==> config.mk <==
export PLATFORM = ihp-sg13g2
export DESIGN_NAME = msk_hpc3_sched_flat
export DESIGN_NICKNAME = d
export VERILOG_FILES = /design/src/rtl/msk_hpc3_sched_pkg.sv /design/src/rtl/msk_hpc3_sched_if.sv /design/src/rtl/msk_hpc3_sched_rr_arb.sv /design/src/rtl/msk_hpc3_sched.sv /design/src/flat_wrapper.sv
export SDC_FILE = /design/constraint.sdc
export NUM_CORES = 1
export LEC_CHECK = 0
export BUFFER_PORTS_ARGS = -buffer_cell sg13g2_buf_2
export CAP_MARGIN = 20
export CORE_AREA = 20 20 83 86
export CTS_CLUSTER_DIAMETER = 150
export DETAILED_ROUTE_END_ITERATION = 7
export DIE_AREA = 0 0 103 106
export GPL_ROUTABILITY_DRIVEN = 0
export PLACE_DENSITY = 0.83
export SLEW_MARGIN = 5
export SYNTH_ARGS = -nofsm -noshare
export SYNTH_HDL_FRONTEND = slang
export SYNTH_HIERARCHICAL = 1
export SYNTH_SLANG_ARGS = --single-unit
==> constraint.sdc <==
create_clock -name clk -period 2.5 [get_ports clk]
set_input_delay 0.125 -clock clk [delete_from_list [all_inputs] [get_ports clk]]
set_output_delay 0.125 -clock clk [all_outputs]
set_load 0.01 [all_outputs]
==> src/rtl/msk_hpc3_sched_pkg.sv <==
// Sizing helpers and FIFO entry type shared by the HPC3 AND scheduler files.
// DEFAULTSHARES sets the build-wide share count (2 unless defined externally).
`ifndef DEFAULTSHARES
`define DEFAULTSHARES 2
`endif

package msk_sched_pkg;

  localparam int SCHED_D    = `DEFAULTSHARES;
  localparam int SCHED_NREQ = 4;

  function automatic int hpc3rnd(input int d);
    return d * (d - 1);
  endfunction

  function automatic int idw(input int nreq);
    return (nreq > 1) ? $clog2(nreq) : 1;
  endfunction

  // Result entry: product sharing plus the requester that asked for it.
  typedef struct packed {
    logic [SCHED_D-1:0]          data;
    logic [idw(SCHED_NREQ)-1:0]  id;
  } fifo_entry_t;

endpackage

==> src/rtl/msk_hpc3_sched_if.sv <==
// Requester, randomness and result handshakes of the HPC3 AND scheduler.
// master = requester/PRNG/consumer side, slave = scheduler side.
interface msk_hpc3_sched_if
  import msk_sched_pkg::*;
#(
  parameter int d    = `DEFAULTSHARES,
  parameter int NREQ = 4
);
  localparam int HPC3RND = hpc3rnd(d);
  localparam int IDW     = idw(NREQ);

  logic [NREQ-1:0]   req_valid;
  logic [NREQ-1:0]   req_ready;
  logic [NREQ*d-1:0] req_ina;
  logic [NREQ*d-1:0] req_inb;
  logic [HPC3RND-1:0] rnd_in;
  logic              rnd_valid;
  logic              rnd_ready;
  logic              out_valid;
  logic              out_ready;
  logic [d-1:0]      out_data;
  logic [IDW-1:0]    out_id;

  modport master (
    output req_valid, req_ina, req_inb, rnd_in, rnd_valid, out_ready,
    input  req_ready, rnd_ready, out_valid, out_data, out_id
  );

  modport slave (
    input  req_valid, req_ina, req_inb, rnd_in, rnd_valid, out_ready,
    output req_ready, rnd_ready, out_valid, out_data, out_id
  );
endinterface

==> src/rtl/msk_hpc3_sched_rr_arb.sv <==
// Round-robin arbiter: highest priority at index ptr, then ptr+1, ... wrapping.
// Produces a one-hot grant, its index and an any-request flag.
module msk_rr_arb #(
  parameter int NREQ = 4,
  parameter int IDW  = 2
) (
  input  logic [NREQ-1:0] req,
  input  logic [IDW-1:0]  ptr,
  output logic [NREQ-1:0] grant,
  output logic [IDW-1:0]  idx,
  output logic            any
);

  function automatic logic [IDW-1:0] wrap(input int v);
    return IDW'((v >= NREQ) ? v - NREQ : v);
  endfunction

  logic [IDW-1:0] cand [NREQ];

  for (genvar gi = 0; gi < NREQ; gi++) begin : g_cand
    assign cand[gi] = wrap(int'(ptr) + gi);
  end

  // Walk from the lowest priority up so the closest candidate to ptr wins.
  always_comb begin
    any   = 1'b0;
    idx   = '0;
    grant = '0;
    for (int i = NREQ - 1; i >= 0; i--) begin
      if (req[cand[i]]) begin
        any = 1'b1;
        idx = cand[i];
      end
    end
    if (any) grant[idx] = 1'b1;
  end

endmodule

==> src/rtl/msk_hpc3_sched.sv <==
// Shares one external HPC3 AND gadget among NREQ requesters with a 2-deep result FIFO.
// Define MSK_SCHED_IDLE_ZERO_EN to hold gadget inputs at zero in non-issue cycles.
module msk_hpc3_sched
  import msk_sched_pkg::*;
#(
  parameter int d    = `DEFAULTSHARES,
  parameter int NREQ = 4
) (
  input  logic                  clk,
  input  logic                  rst,
  msk_hpc3_sched_if.slave       bus,
  output logic [d-1:0]          g_ina,
  output logic [d-1:0]          g_ina_prev,
  output logic [d-1:0]          g_inb,
  output logic [hpc3rnd(d)-1:0] g_rnd,
  input  logic [d-1:0]          g_out
);

  localparam int HPC3RND = hpc3rnd(d);
  localparam int IDW     = idw(NREQ);

  logic [IDW-1:0]  ptr_reg, ptr_next;
  logic            pending_reg;
  logic [IDW-1:0]  pending_id_reg;
  logic [d-1:0]    g_ina_prev_reg;
  fifo_entry_t     fifo_mem_reg [2];
  logic            wr_ptr_reg, rd_ptr_reg;
  logic [1:0]      fifo_count_reg;

  logic [NREQ-1:0] arb_grant;
  logic [IDW-1:0]  arb_idx;
  logic            arb_any;
  logic            issue, push, pop, room;
  logic [IDW-1:0]  sel_idx;
  logic [d-1:0]    ina_arr [NREQ];
  logic [d-1:0]    inb_arr [NREQ];

  msk_rr_arb #(.NREQ(NREQ), .IDW(IDW)) u_arb (
    .req   (bus.req_valid),
    .ptr   (ptr_reg),
    .grant (arb_grant),
    .idx   (arb_idx),
    .any   (arb_any)
  );

  for (genvar gi = 0; gi < NREQ; gi++) begin : g_slice
    assign ina_arr[gi] = bus.req_ina[gi*d +: d];
    assign inb_arr[gi] = bus.req_inb[gi*d +: d];
  end

  // An issue now lands in the FIFO next cycle; allow it only if a slot is guaranteed.
  assign pop   = bus.out_valid & bus.out_ready;
  assign push  = pending_reg;
  assign room  = (int'(fifo_count_reg) + int'(pending_reg) - int'(pop)) <= 1;
  assign issue = !rst && arb_any && bus.rnd_valid && room;

  assign bus.req_ready = issue ? arb_grant : '0;
  assign bus.rnd_ready = issue;
  assign sel_idx       = issue ? arb_idx : ptr_reg;

`ifdef MSK_SCHED_IDLE_ZERO_EN
  assign g_ina = issue ? ina_arr[sel_idx] : '0;
  assign g_inb = issue ? inb_arr[sel_idx] : '0;
  assign g_rnd = issue ? bus.rnd_in : {HPC3RND{1'b0}};
`else
  assign g_ina = ina_arr[sel_idx];
  assign g_inb = inb_arr[sel_idx];
  assign g_rnd = bus.rnd_in;
`endif

  assign g_ina_prev = g_ina_prev_reg;

  always_comb begin
    ptr_next = ptr_reg;
    if (issue) ptr_next = (arb_idx == IDW'(NREQ - 1)) ? '0 : arb_idx + 1'b1;
  end

  assign bus.out_valid = (fifo_count_reg != 2'd0);
  assign bus.out_data  = fifo_mem_reg[rd_ptr_reg].data;
  assign bus.out_id    = fifo_mem_reg[rd_ptr_reg].id;

  always_ff @(posedge clk or posedge rst) begin
    if (rst) begin
      ptr_reg         <= '0;
      pending_reg     <= 1'b0;
      pending_id_reg  <= '0;
      g_ina_prev_reg  <= '0;
      wr_ptr_reg      <= 1'b0;
      rd_ptr_reg      <= 1'b0;
      fifo_count_reg  <= 2'd0;
      fifo_mem_reg[0] <= '0;
      fifo_mem_reg[1] <= '0;
    end else begin
      ptr_reg        <= ptr_next;
      pending_reg    <= issue;
      pending_id_reg <= arb_idx;
      g_ina_prev_reg <= g_ina;
      if (push) begin
        fifo_mem_reg[wr_ptr_reg] <= '{data: g_out, id: pending_id_reg};
        wr_ptr_reg               <= ~wr_ptr_reg;
      end
      if (pop) rd_ptr_reg <= ~rd_ptr_reg;
      case ({push, pop})
        2'b10:   fifo_count_reg <= fifo_count_reg + 2'd1;
        2'b01:   fifo_count_reg <= fifo_count_reg - 2'd1;
        default: fifo_count_reg <= fifo_count_reg;
      endcase
    end
  end

  a_no_overflow : assert property (@(posedge clk) disable iff (rst)
    !(push && !pop && fifo_count_reg == 2'd2));

endmodule

==> src/flat_wrapper.sv <==
// flat-port wrapper written by rule: the top's interface ports become plain ports
module msk_hpc3_sched_flat import msk_sched_pkg::*;
#(
  parameter int d    = `DEFAULTSHARES,
  parameter int NREQ = 4
)
  (clk, rst, g_ina, g_ina_prev, g_inb, g_rnd, g_out, bus_req_valid, bus_req_ina, bus_req_inb, bus_rnd_in, bus_rnd_valid, bus_out_ready, bus_req_ready, bus_rnd_ready, bus_out_valid, bus_out_data, bus_out_id);
  msk_hpc3_sched_if #(.d(d), .NREQ(NREQ)) bus_i ();
  input  logic clk;
  input  logic rst;
  output logic [d-1:0] g_ina;
  output logic [d-1:0] g_ina_prev;
  output logic [d-1:0] g_inb;
  output logic [hpc3rnd(d)-1:0] g_rnd;
  input  logic [d-1:0] g_out;
  input wire logic [$bits(bus_i.req_valid)-1:0] bus_req_valid;
  input wire logic [$bits(bus_i.req_ina)-1:0] bus_req_ina;
  input wire logic [$bits(bus_i.req_inb)-1:0] bus_req_inb;
  input wire logic [$bits(bus_i.rnd_in)-1:0] bus_rnd_in;
  input wire logic [$bits(bus_i.rnd_valid)-1:0] bus_rnd_valid;
  input wire logic [$bits(bus_i.out_ready)-1:0] bus_out_ready;
  output wire logic [$bits(bus_i.req_ready)-1:0] bus_req_ready;
  output wire logic [$bits(bus_i.rnd_ready)-1:0] bus_rnd_ready;
  output wire logic [$bits(bus_i.out_valid)-1:0] bus_out_valid;
  output wire logic [$bits(bus_i.out_data)-1:0] bus_out_data;
  output wire logic [$bits(bus_i.out_id)-1:0] bus_out_id;
  assign bus_i.req_valid = bus_req_valid;
  assign bus_i.req_ina = bus_req_ina;
  assign bus_i.req_inb = bus_req_inb;
  assign bus_i.rnd_in = bus_rnd_in;
  assign bus_i.rnd_valid = bus_rnd_valid;
  assign bus_i.out_ready = bus_out_ready;
  assign bus_req_ready = bus_i.req_ready;
  assign bus_rnd_ready = bus_i.rnd_ready;
  assign bus_out_valid = bus_i.out_valid;
  assign bus_out_data = bus_i.out_data;
  assign bus_out_id = bus_i.out_id;
  msk_hpc3_sched #(.d(d), .NREQ(NREQ)) u_core (.clk(clk), .rst(rst), .bus(bus_i), .g_ina(g_ina), .g_ina_prev(g_ina_prev), .g_inb(g_inb), .g_rnd(g_rnd), .g_out(g_out));
endmodule
==> qor.log, run 1 <==
INFO  run_status     status=finished, final reports clean
INFO  detailed_routing drt_pre_antenna_iters=4
INFO  yosys          ys.warnings.count=5
INFO  clock_network  number_of_gates_resized_after_cts=0
INFO  floorplan      design.die.area=10,920squm
INFO  worst_setup_path cp_max_fo=6
INFO  placed_design  placed_cells=147
INFO  yosys          synth-seq-area-share=45.72%
INFO  clock_network  cts_post_setup_buffers_inserted=0
INFO  sta            rsz0062_at_grt=no
INFO  worst_setup_path setup.worst_path.start=u_core/fifo_count_reg[0]
INFO  clock_network  clock_latency=180ps
INFO  detailed_routing metal4_wirelength=90um
INFO  yosys          synth_nets=134
INFO  final_layout   fin_cells=153
INFO  min_path       hold_path_class=in -> reg
INFO  yosys          synth_ff_type=sg13g2_dfrbpq_1
INFO  yosys          synthDominantAreaCellType=sg13g2_dfrbpq_1
INFO  floorplan      num_tap_cells=0
INFO  worst_setup_path ff2ff_setup_slack=1110ps
INFO  grt            globalRoutemetal2Util=15.31%
INFO  power_and_ir_drop cellPowerDensity=471.0nW/um^2
INFO  sta            timing.clock.skew=5.377ps
INFO  min_path       hp-start=g_out[1]
INFO  detailed_routing dr_total_vias=933
INFO  worst_setup_path timing.rr.start=u_core/fifo_count_reg[0]
INFO  floorplan      chipWidth=103um
INFO  worst_setup_path crit_slowest_cell=sg13g2_mux2_1
INFO  yosys          yosys-top-cells-count=sg13g2_dfrbpq_1 (19), sg13g2_mux2_1 (14), sg13g2_nor2_1 (9)
INFO  worst_setup_path timing.critical_path.arrival=1540ps
INFO  grt            vias_in_the_first_global_route=927
INFO  sta            setup_total_negative_slack=0ps
INFO  worst_setup_path crit_type=reg -> out
INFO  final_layout   nNetsFinal=182
INFO  worst_setup_path cp_slowest_stage_delay=290ps
INFO  clock_network  total_clock_buffers_created_by_cts=5
INFO  detailed_routing remaining_drc_errors=0
INFO  yosys          synthDistinctLibCells=27
INFO  flow_run       maxCapViolations=0
INFO  grt            track_usage=5.144%
INFO  clock_network  cts_tree=built
INFO  worst_setup_path worstSetupEndpointType=output pin
INFO  yosys          synth_area_leaders=sg13g2_dfrbpq_1 (46%), sg13g2_mux2_1 (12%), sg13g2_mux4_1 (7.5%), sg13g2_a21oi_1 (3.6%), sg13g2_nor2_1 (3.2%)
INFO  placed_design  dp.final_hpwl=3348um
INFO  clock_network  clock_pin_transition_on_the_worst_setup_and_hold_timing_paths=60ps
INFO  sta            max_freq=0.5997GHz
INFO  worst_setup_path timing.critical_path.cells=nand3b_1 > a21oi_2 > nor4_2 > mux2_1 > mux4_1 > buf_2
INFO  final_layout   layout-area-overhead-vs-synth=17.74%
INFO  detailed_routing metal2_layer_wirelength_in_the_final_routing=2398um
INFO  final_layout   drive_above_1_share=33.33%
INFO  grt            grt_util_metal3=6.583%
INFO  sta            drv_fanout=0
INFO  floorplan      io_pins=46
INFO  clock_network  clk_path_buf_depth=2
INFO  floorplan      std_cell_rows=16
INFO  detailed_routing wl_metal3=1474um
INFO  worst_setup_path worstPathBufferInverterCount=1
INFO  final_layout   number_of_flip_flops_under_the_largest_register_name=8
INFO  yosys          post_synth_inst_count=106
INFO  floorplan      initial_utilization=53.94%
INFO  detailed_routing wire_per_inst=25.91um
INFO  clock_network  clkSinkCount=19
INFO  worst_setup_path timing.critical_path.max_delay_family=multiplexers
INFO  yosys          synth.ff_latch_count=19
INFO  sta            worstMarginPinSlew=282.7ps
INFO  grt            grt_remaining_overflow=0
INFO  sta            finalCriticalPeriod=1667ps
INFO  power_and_ir_drop power.ir.vdd_worst=0.002447V
INFO  worst_setup_path critical_path.startpoint_type=flip-flop
INFO  grt            antenna_found_initial=0
INFO  sta            slew_violations=0
INFO  sta            finalHoldViolations=0
INFO  detailed_routing initialDrtViolationCount=79
INFO  yosys          most_repeated_cell_in_the_gate_level_netlist_after_synthesis=sg13g2_dfrbpq_1
INFO  sta            worst_rel_slew_slack=88.73%
INFO  grt            grt_start_max_net_pins=9
INFO  sta            finalCritPeriodShare=66.70%
INFO  grt            top_usage_layer=Metal2
INFO  floorplan      die_height=106um
INFO  clock_network  cts-root-buf=sg13g2_buf_2
INFO  sta            setup_violating_endpoint_count_in_the_final_report=0
INFO  clock_network  cts-hold-fix-buffers=0
INFO  clock_network  clock_tree.htree_level_count=2
INFO  detailed_routing routed_via_density=6.098
INFO  grt            grt_first_pass_wirelength=6004um
INFO  placed_design  io_buffers=41
INFO  yosys          synth.top_cell.area_share=45.72%
INFO  yosys          avgSynthCellArea=19.21squm
INFO  worst_setup_path worst_ep_required=2380ps
INFO  power_and_ir_drop total_leakage_power=98.21nW
INFO  yosys          synthesis.area=2036squm
INFO  detailed_routing antenna_left=0
INFO  final_layout   diodes=0
INFO  floorplan      core_area=3774squm
INFO  detailed_routing routed_wirelength=3964um
INFO  grt            grt.metal4_usage=0.04598%
-- metrics by stage --
stage               instance area, sq um  total power [mW]  setup WS [ps]  hold WS [ps]  utilization (%)
detailed placement                  2346             1.041           1054         250.0            62.16
floorplan                           2036            0.9459           1316         239.7                -
global route                        2397             1.189          706.2         121.4            63.51
global placement                    2346             1.021           1103         250.0            62.16
finish                              2397             1.129          832.5         141.5            63.51
CTS                                 2397             1.141          830.6         134.1            63.51
-- path summary, 6_finish.rpt --
check                      depth (start not counted)                        to
max                                                6                  g_ina[0]
min                                                2    u_core/fifo_mem_reg[7]
max reg2reg                                        5      u_core/g_ina_prev[0]
min reg2reg                                        1         u_core/wr_ptr_reg
max in group asynchronous                          3    u_core/fifo_mem_reg[7]
min in group asynchronous                          2  u_core/fifo_count_reg[1]
-- per-layer routing --
metal | part of all wire, % | up-vias
Metal2 | 60 | 421
Metal5 | 0 | -
Metal4 | 2.3 | 0
Metal3 | 37 | 28
Metal1 | - | 484
-- final cells by class --
class	count	area (sq um)
clock buffers	5	45.36
clock inverters	1	5.443
inverters	6	32.66
repair buffers	46	408.2
fillers	202	1377
flip-flops and latches	19	930.8
multi-input cells	76	974.3
-- layout by cell type (no fill, tap or decap), types with 4 or more instances in the layout --
cell type	n
sg13g2_nand2_1	7
sg13g2_dfrbpq_1	19
sg13g2_and2_1	5
sg13g2_buf_2	46
sg13g2_buf_1	5
sg13g2_inv_1	7
sg13g2_nand2b_1	6
sg13g2_a21oi_1	8
sg13g2_mux2_1	14
sg13g2_mux4_1	4
sg13g2_o21ai_1	4
sg13g2_nor2_1	9
-- power breakdown --
| part | total (mW) | internal, mW | switching [mW] |
|---|---|---|---|
| sequential | 0.632 | 0.573 | 0.0585 |
| combinational | 0.397 | 0.244 | 0.153 |
| clock | 0.100 | 0.0409 | 0.0595 |
-- kinds of logic after synthesis --
logic type / Yosys count / synth area share (%)
xor+xnor: 3 / 2.139
simple gates: 37 / 16.22
buf+inv: 11 / 6.417
compound gates: 17 / 8.553
mux: 19 / 20.95
flops: 19 / 45.72
Power figures use the tool's default switching activity.
==> run 2, diff against run 1 <==
CORE_AREA = not set   (was 20 20 83 86)
CORE_MARGIN = 20   (was not set)
CORE_UTILIZATION = 45   (was not set)
DIE_AREA = not set   (was 0 0 103 106)
PLACE_DENSITY = 0.76   (was 0.83)
clock period = 1.4 ns   (was 2.5 ns; I/O delays follow)
==> run 2 against run 1 <==
Effect of this change: total power increased by 82%; non-clock buffer count increased by 8; highest routed layer unchanged; register-to-register slack got worse by 910 ps; global-route usage shrank 0.37 points; largest power group unchanged; final cell count increased by 5.2%; first-iteration DRC count is 11% higher; critical endpoint unchanged; clock power up 81%.
==> qor.log, run 2 (synthesized netlist as in run 1, its figures left out) <==
INFO  grt            track_usage=4.776% [was 5.144%]
INFO  floorplan      design.die.area=11,500squm [was 10,920 sq um]
INFO  detailed_routing wire_per_inst=24.27um [was 25.91 um]
INFO  clock_network  clock_latency=180ps [about the same]
INFO  sta            finalCriticalPeriod=1384ps
INFO  sta            finalHoldViolations=0 [unchanged]
INFO  final_layout   fin_cells=161 [was 153]
INFO  final_layout   diodes=0 [unchanged]
INFO  sta            finalCritPeriodShare=98.86%
INFO  clock_network  cts_tree=built [unchanged]
INFO  sta            rsz0062_at_grt=yes [was no]
INFO  placed_design  placed_cells=150 [was 147]
INFO  grt            vias_in_the_first_global_route=980 [was 927]
INFO  clock_network  clk_path_buf_depth=2 [unchanged]
INFO  placed_design  dpl_cell_area=2368squm [was 2346 sq um]
INFO  final_layout   drive_above_1_share=35.40% [was 33.33%]
INFO  final_layout   nNetsFinal=190 [was 182]
INFO  min_path       hold_path_class=in -> reg [unchanged]
INFO  final_layout   finish.instance_area=2466squm [was 2397 sq um]
INFO  floorplan      core_area=4287squm [was 3774 sq um]
INFO  sta            timing.clock.skew=3.522ps [was 5.377 ps]
INFO  final_layout   number_of_flip_flops_under_the_largest_register_name=8 [unchanged]
INFO  detailed_routing remaining_drc_errors=0 [unchanged]
INFO  power_and_ir_drop total_power=2.054mW [was 1.129 mW]
INFO  grt            grt_first_pass_wirelength=5947um [was 6004 um]
INFO  sta            slew_violations=0 [unchanged]
INFO  floorplan      die_height=107.3um [was 106 um]
INFO  sta            fin_ws=16.03ps [was 832.5 ps]
INFO  floorplan      initial_utilization=47.48% [was 53.94%]
INFO  detailed_routing routed_via_density=5.789 [was 6.098]
INFO  clock_network  cts-root-buf=sg13g2_buf_2 [unchanged]
INFO  clock_network  total_clock_buffers_created_by_cts=5 [unchanged]
INFO  grt            grt_start_max_net_pins=9 [unchanged]
INFO  floorplan      chipWidth=107.3um [was 103 um]
INFO  final_layout   layout-area-overhead-vs-synth=21.12% [was 17.74%]
INFO  sta            worst_rel_slew_slack=92.44% [was 88.73%]
INFO  worst_setup_path timing.critical_path.arrival=1310ps [was 1540 ps]
INFO  worst_setup_path cp_max_fo=6 [unchanged]
INFO  sta            max_freq=0.7226GHz
INFO  detailed_routing routed_wirelength=3907um [was 3964 um]
INFO  worst_setup_path worstSetupEndpointType=output pin [unchanged]
INFO  run_status     status=finished, final reports clean [unchanged]
INFO  clock_network  clkSinkCount=19 [unchanged]
INFO  detailed_routing initialDrtViolationCount=88 [was 79]
INFO  detailed_routing dr_total_vias=932 [was 933]
INFO  placed_design  io_buffers=41 [unchanged]
INFO  sta            drv_fanout=0 [unchanged]
INFO  final_layout   utilization=57.51% [was 63.51%]
INFO  sta            setup_violating_endpoint_count_in_the_final_report=0 [unchanged]
INFO  worst_setup_path crit_type=reg -> out [unchanged]
INFO  floorplan      num_tap_cells=0 [unchanged]
INFO  floorplan      io_pins=46 [unchanged]
INFO  sta            worst_hold_slack=82.29ps [was 141.5 ps]
INFO  clock_network  cts-hold-fix-buffers=0 [unchanged]
INFO  grt            grt_remaining_overflow=0 [unchanged]
INFO  detailed_routing antenna_left=0 [unchanged]
INFO  worst_setup_path worst_ep_required=1330ps [was 2380 ps]
INFO  worst_setup_path critical_path.startpoint_type=flip-flop [unchanged]
INFO  grt            antenna_found_initial=0 [unchanged]
INFO  final_layout   most-common-layout-cells=sg13g2_buf_2 (49), sg13g2_dfrbpq_1 (17), sg13g2_mux2_1 (13) [was sg13g2_buf_2 (46), sg13g2_dfrbpq_1 (19), sg13g2_mux2_1 (14)]
INFO  sta            worstMarginPinSlew=189.6ps [was 282.7 ps]
INFO  placed_design  dp.final_hpwl=3170um [was 3348 um]
INFO  power_and_ir_drop power.ir.vdd_worst=0.004225V [was 0.002447 V]
INFO  clock_network  clock_tree.htree_level_count=2 [unchanged]
INFO  power_and_ir_drop cellPowerDensity=833.1nW/um^2 [was 471.0 nW/um^2]
INFO  power_and_ir_drop total_leakage_power=126.4nW [was 98.21 nW]
INFO  clock_network  clock_pin_transition_on_the_worst_setup_and_hold_timing_paths=60ps [about the same]
INFO  final_layout   layout.cells.most_common=sg13g2_buf_2 [unchanged]
INFO  detailed_routing drt_pre_antenna_iters=4 [unchanged]
INFO  placed_design  pre_cts_ws=88.90ps [was 1054 ps]
INFO  floorplan      std_cell_rows=17 [was 16]
INFO  flow_run       maxCapViolations=0 [unchanged]
INFO  sta            setup_total_negative_slack=0ps [unchanged]
## run 2: cell types whose count changed in the layout (fill, tap and decap cells not counted)
| cell | delta |
|---|---|
| sg13g2_mux2_1 | -1 |
| sg13g2_mux2_2 | +1 |
| sg13g2_buf_1 | +5 |
| sg13g2_dfrbpq_2 | +2 |
| sg13g2_buf_2 | +3 |
| sg13g2_dfrbpq_1 | -2 |
## run 2: repair_timing
action	4_1_cts	5_1_grt
gates resized for setup	3	3
setup buffers	2	4
pin swaps	1	1
endpoints found under the setup margin	8	8
## run 2: worst max-delay path, cell delays in order, from the launching register on
cell and delay [ps]:
sg13g2_dfrbpq_2 210, sg13g2_nand2b_1 90, sg13g2_and2_1 90, sg13g2_nor4_2 160
sg13g2_mux2_2 260, sg13g2_mux4_1 220, sg13g2_buf_2 90
## run 2: layout make-up
cell class                 count  area (sq um)
fill                         244          1822
clock buffer                   5         45.36
clock inverter                 1         5.443
inverter                       6         32.66
timing repair buffer          54         471.7
multi-input combinational     76         976.1
sequential                    19         934.4
## run 2: power by group
group / total [mW] / switching (mW) / internal, mW
logic: 0.756 / 0.294 / 0.462
clock network: 0.181 / 0.108 / 0.0730
registers: 1.12 / 0.0920 / 1.03
total: 2.05 / 0.494 / 1.56
## run 2: final timing paths
path / to / slack, ps / start / cells after the start
min in group asynchronous: u_core/fifo_count_reg[0] / 230 / rst / 2
worst min-delay path: u_core/fifo_mem_reg[6] / 80 / g_out[0] / 2
max in group asynchronous: u_core/fifo_mem_reg[3] / 910 / rst / 3
worst max-delay path: g_ina[0] / 20 / u_core/fifo_count_reg[0] / 6
worst max register to register: u_core/ptr_reg[1] / 200 / u_core/fifo_count_reg[0] / 8
worst min register to register: u_core/wr_ptr_reg / 300 / u_core/wr_ptr_reg / 1
## run 2: routing by layer
| metal | GRT usage, % | vias up | routed length (um) | share of wire, % |
|---|---|---|---|---|
| Metal1 | - | 498 | - | - |
| Metal2 | 13.14 | 413 | 2365 | 61 |
| Metal3 | 6.732 | 21 | 1484 | 38 |
| Metal4 | 0.08703 | 0 | 57 | 1.5 |
| Metal5 | 0 | - | 0 | 0 |
==> run 3, diff against run 2 <==
==> constraint.sdc (replaced) <==
create_clock -name clk -period 1.4 [get_ports clk]
set_input_delay 0.14 -clock clk [delete_from_list [all_inputs] [get_ports clk]]
set_output_delay 0.14 -clock clk [all_outputs]
set_load 0.01 [all_outputs]
==> run 3 against run 2 <==
Effect of this change: utilization rose by 0.38 points; critical path depth did not move; register-to-register slack improved by 50 ps; total power rose by 0.13%; worst hold slack improved by 63 ps; critical endpoint unchanged; clock-buffer cell count did not move; clock skew barely moved; clock power rose by 3%; non-clock buffer count rose by 2; sequential share of layout area fell by 0.18 points; the flow now finishes with violations (setup timing).
==> qor.log, run 3 (synthesized netlist as in run 1, its figures left out) <==
INFO  worst_setup_path worst_ep_required=1260ps [was 1330 ps]
INFO  detailed_routing antenna_left=0 [unchanged]
INFO  clock_network  total_clock_buffers_created_by_cts=5 [unchanged]
INFO  grt            grt_first_pass_wirelength=5968um [was 5947 um]
INFO  clock_network  clock_tree.htree_level_count=2 [unchanged]
INFO  floorplan      num_tap_cells=0 [unchanged]
INFO  floorplan      core_area=4287squm [unchanged]
INFO  worst_setup_path timing.rr.start=u_core/fifo_count_reg[0] [unchanged]
INFO  floorplan      chipWidth=107.3um [unchanged]
INFO  grt            antenna_found_initial=0 [unchanged]
INFO  worst_setup_path setup.worst_path.start=u_core/fifo_count_reg[0] [unchanged]
INFO  placed_design  placed_cells=150 [unchanged]
INFO  sta            finalHoldViolations=0 [unchanged]
INFO  sta            finalCriticalPeriod=1457ps [was 1384 ps]
INFO  final_layout   diodes=0 [unchanged]
INFO  sta            finalCritPeriodShare=104.1% [was 98.86%]
INFO  worst_setup_path crit_path_end=g_ina[0] [unchanged]
INFO  floorplan      io_pins=46 [unchanged]
INFO  detailed_routing remaining_drc_errors=0 [unchanged]
INFO  worst_setup_path crit_type=reg -> out [unchanged]
INFO  sta            rsz0062_at_grt=yes [unchanged]
INFO  final_layout   most-common-layout-cells=sg13g2_buf_2 (49), sg13g2_dfrbpq_1 (16), sg13g2_mux2_1 (13) [was sg13g2_buf_2 (49), sg13g2_dfrbpq_1 (17), sg13g2_mux2_1 (13)]
INFO  clock_network  cts-hold-fix-buffers=0 [unchanged]
INFO  detailed_routing drt_pre_antenna_iters=4 [unchanged]
INFO  worst_setup_path cp_max_fo=5 [was 6]
INFO  detailed_routing wl_metal3=1454um [was 1484 um]
INFO  final_layout   finish.instance_area=2482squm [was 2466 sq um]
INFO  final_layout   drive_above_1_share=35.58% [was 35.40%]
INFO  detailed_routing dr_total_vias=942 [was 932]
INFO  detailed_routing metal2_layer_wirelength_in_the_final_routing=2403um [was 2365 um]
INFO  clock_network  cts_tree=built [unchanged]
INFO  detailed_routing initialDrtViolationCount=59 [was 88]
INFO  sta            worst_hold_slack=144.9ps [was 82.29 ps]
INFO  sta            slew_violations=0 [unchanged]
INFO  min_path       hold_path_class=in -> reg [unchanged]
INFO  sta            worst_rel_slew_slack=90.86% [was 92.44%]
INFO  detailed_routing routed_wirelength=3969um [was 3907 um]
INFO  detailed_routing metal4_wirelength=110um [was 57 um]
INFO  flow_run       maxCapViolations=0 [unchanged]
INFO  final_layout   number_of_flip_flops_under_the_largest_register_name=8 [unchanged]
INFO  clock_network  clock_pin_transition_on_the_worst_setup_and_hold_timing_paths=60ps [about the same]
INFO  grt            grt_remaining_overflow=0 [unchanged]
INFO  final_layout   nNetsFinal=192 [was 190]
INFO  detailed_routing wire_per_inst=24.35um [was 24.27 um]
INFO  clock_network  clkSinkCount=19 [unchanged]
INFO  placed_design  io_buffers=41 [unchanged]
INFO  sta            drv_fanout=0 [unchanged]
INFO  final_layout   fin_cells=163 [was 161]
INFO  placed_design  dpl_cell_area=2370squm [was 2368 sq um]
INFO  sta            worstMarginPinSlew=229.3ps [was 189.6 ps]
INFO  placed_design  dp.final_hpwl=3299um [was 3170 um]
INFO  clock_network  cts-root-buf=sg13g2_buf_2 [unchanged]
INFO  final_layout   utilization=57.89% [was 57.51%]
INFO  power_and_ir_drop power.ir.vdd_worst=0.006180V [was 0.004225 V]
INFO  sta            fin_ws=-57.21ps [was 16.03 ps]
INFO  worst_setup_path worstSetupEndpointType=output pin [unchanged]
INFO  worst_setup_path worst_r2r_path_depth=5 [was 8]
INFO  power_and_ir_drop total_leakage_power=128.3nW [was 126.4 nW]
INFO  sta            setup_violating_endpoint_count_in_the_final_report=4 [was 0]
INFO  grt            track_usage=4.963% [was 4.776%]
INFO  sta            timing.clock.skew=3.940ps [was 3.522 ps]
INFO  sta            max_freq=0.6862GHz [was 0.7226 GHz]
INFO  grt            vias_in_the_first_global_route=936 [was 980]
INFO  run_status     status=complete, but fails checks [was finished, final reports clean]
INFO  clock_network  clk_path_buf_depth=2 [unchanged]
INFO  power_and_ir_drop cellPowerDensity=828.7nW/um^2 [was 833.1 nW/um^2]
INFO  final_layout   layout.cells.most_common=sg13g2_buf_2 [unchanged]
INFO  clock_network  clock_latency=190ps [was 180 ps]
INFO  worst_setup_path critical_path.startpoint_type=flip-flop [unchanged]
INFO  run_status     violations_in_the_final_reports=setup timing
INFO  final_layout   layout-area-overhead-vs-synth=21.93% [was 21.12%]
INFO  worst_setup_path timing.critical_path.arrival=1320ps [was 1310 ps]
INFO  worst_setup_path ff2ff_setup_slack=250ps [was 200 ps]
INFO  grt            grt_start_max_net_pins=9 [unchanged]
INFO  floorplan      initial_utilization=47.48% [unchanged]
INFO  detailed_routing routed_via_density=5.779 [was 5.789]
INFO  floorplan      std_cell_rows=17 [unchanged]
INFO  floorplan      design.die.area=11,500squm [unchanged]
INFO  worst_setup_path worst_r2r_endpoint=u_core/g_ina_prev[0] [was u_core/ptr_reg[1]]
INFO  floorplan      die_height=107.3um [unchanged]
==> run 3: cell types whose count changed in the layout (fill, tap and decap cells not counted) <==
cell,before,now
sg13g2_dfrbpq_1,17,16
sg13g2_buf_1,10,12
sg13g2_dfrbpq_2,2,3
==> run 3: worst min-delay path by stage <==
stage / slack [ps] / depth (start not counted) / end / start
detailed placement: 270 / 1 / u_core/wr_ptr_reg / u_core/wr_ptr_reg
global route: 120 / 2 / u_core/fifo_mem_reg[2] / g_out[0]
CTS: 140 / 2 / u_core/fifo_mem_reg[2] / g_out[0]
finish: 140 / 2 / u_core/fifo_mem_reg[2] / g_out[0]
floorplan: 250 / 2 / u_core/rd_ptr_reg / bus_out_ready
global placement: 270 / 1 / u_core/wr_ptr_reg / u_core/wr_ptr_reg
==> run 3: layout make-up <==
| cell class | instances | area, sq um |
|---|---|---|
| clock inverter | 1 | 5.443 |
| clock buffer | 5 | 45.36 |
| timing repair buffer | 56 | 486.3 |
| fill | 228 | 1805 |
| inverter | 6 | 32.66 |
| sequential | 19 | 936.2 |
| multi-input combinational | 76 | 976.1 |
==> run 3: where the power goes <==
part | switching [mW] | internal (mW)
Clock | 0.114 | 0.0731
Sequential | 0.0948 | 1.03
Combinational | 0.288 | 0.459
==> run 3: repair_timing <==
action	CTS	global route
gates resized for setup	5	1
endpoints found under the setup margin	4	8
setup buffers	6	1
pin swaps	2	0
==> run 3: stage by stage <==
| stage | total power, mW | setup WS, ps | setup TNS (ps) |
|---|---|---|---|
| 2_1_floorplan | 1.689 | 207.2 | 0 |
| 3_3_place_gp | 1.832 | 62.98 | 0 |
| 3_5_place_dp | 1.860 | 10.70 | 0 |
| 4_1_cts | 2.074 | -77.19 | -270.1 |
| 5_1_grt | 2.169 | -167.3 | -606.6 |
| 6_report | 2.057 | -57.21 | -203.5 |
==> run 3: critical path, stage by stage, from the launching register on <==
cell	delay (ps)
sg13g2_dfrbpq_2	210
sg13g2_nand2b_1	90
sg13g2_and2_1	90
sg13g2_nor4_2	160
sg13g2_mux2_2	260
sg13g2_mux4_1	230
sg13g2_buf_2	90
==> run 3: layer usage <==
layer	up-vias	global-route usage [%]	part of all wire, %
Metal2	414	13.97	61
Metal1	505	-	-
Metal4	0	0.08703	2.8
Metal3	23	6.764	37
Metal5	-	0	0
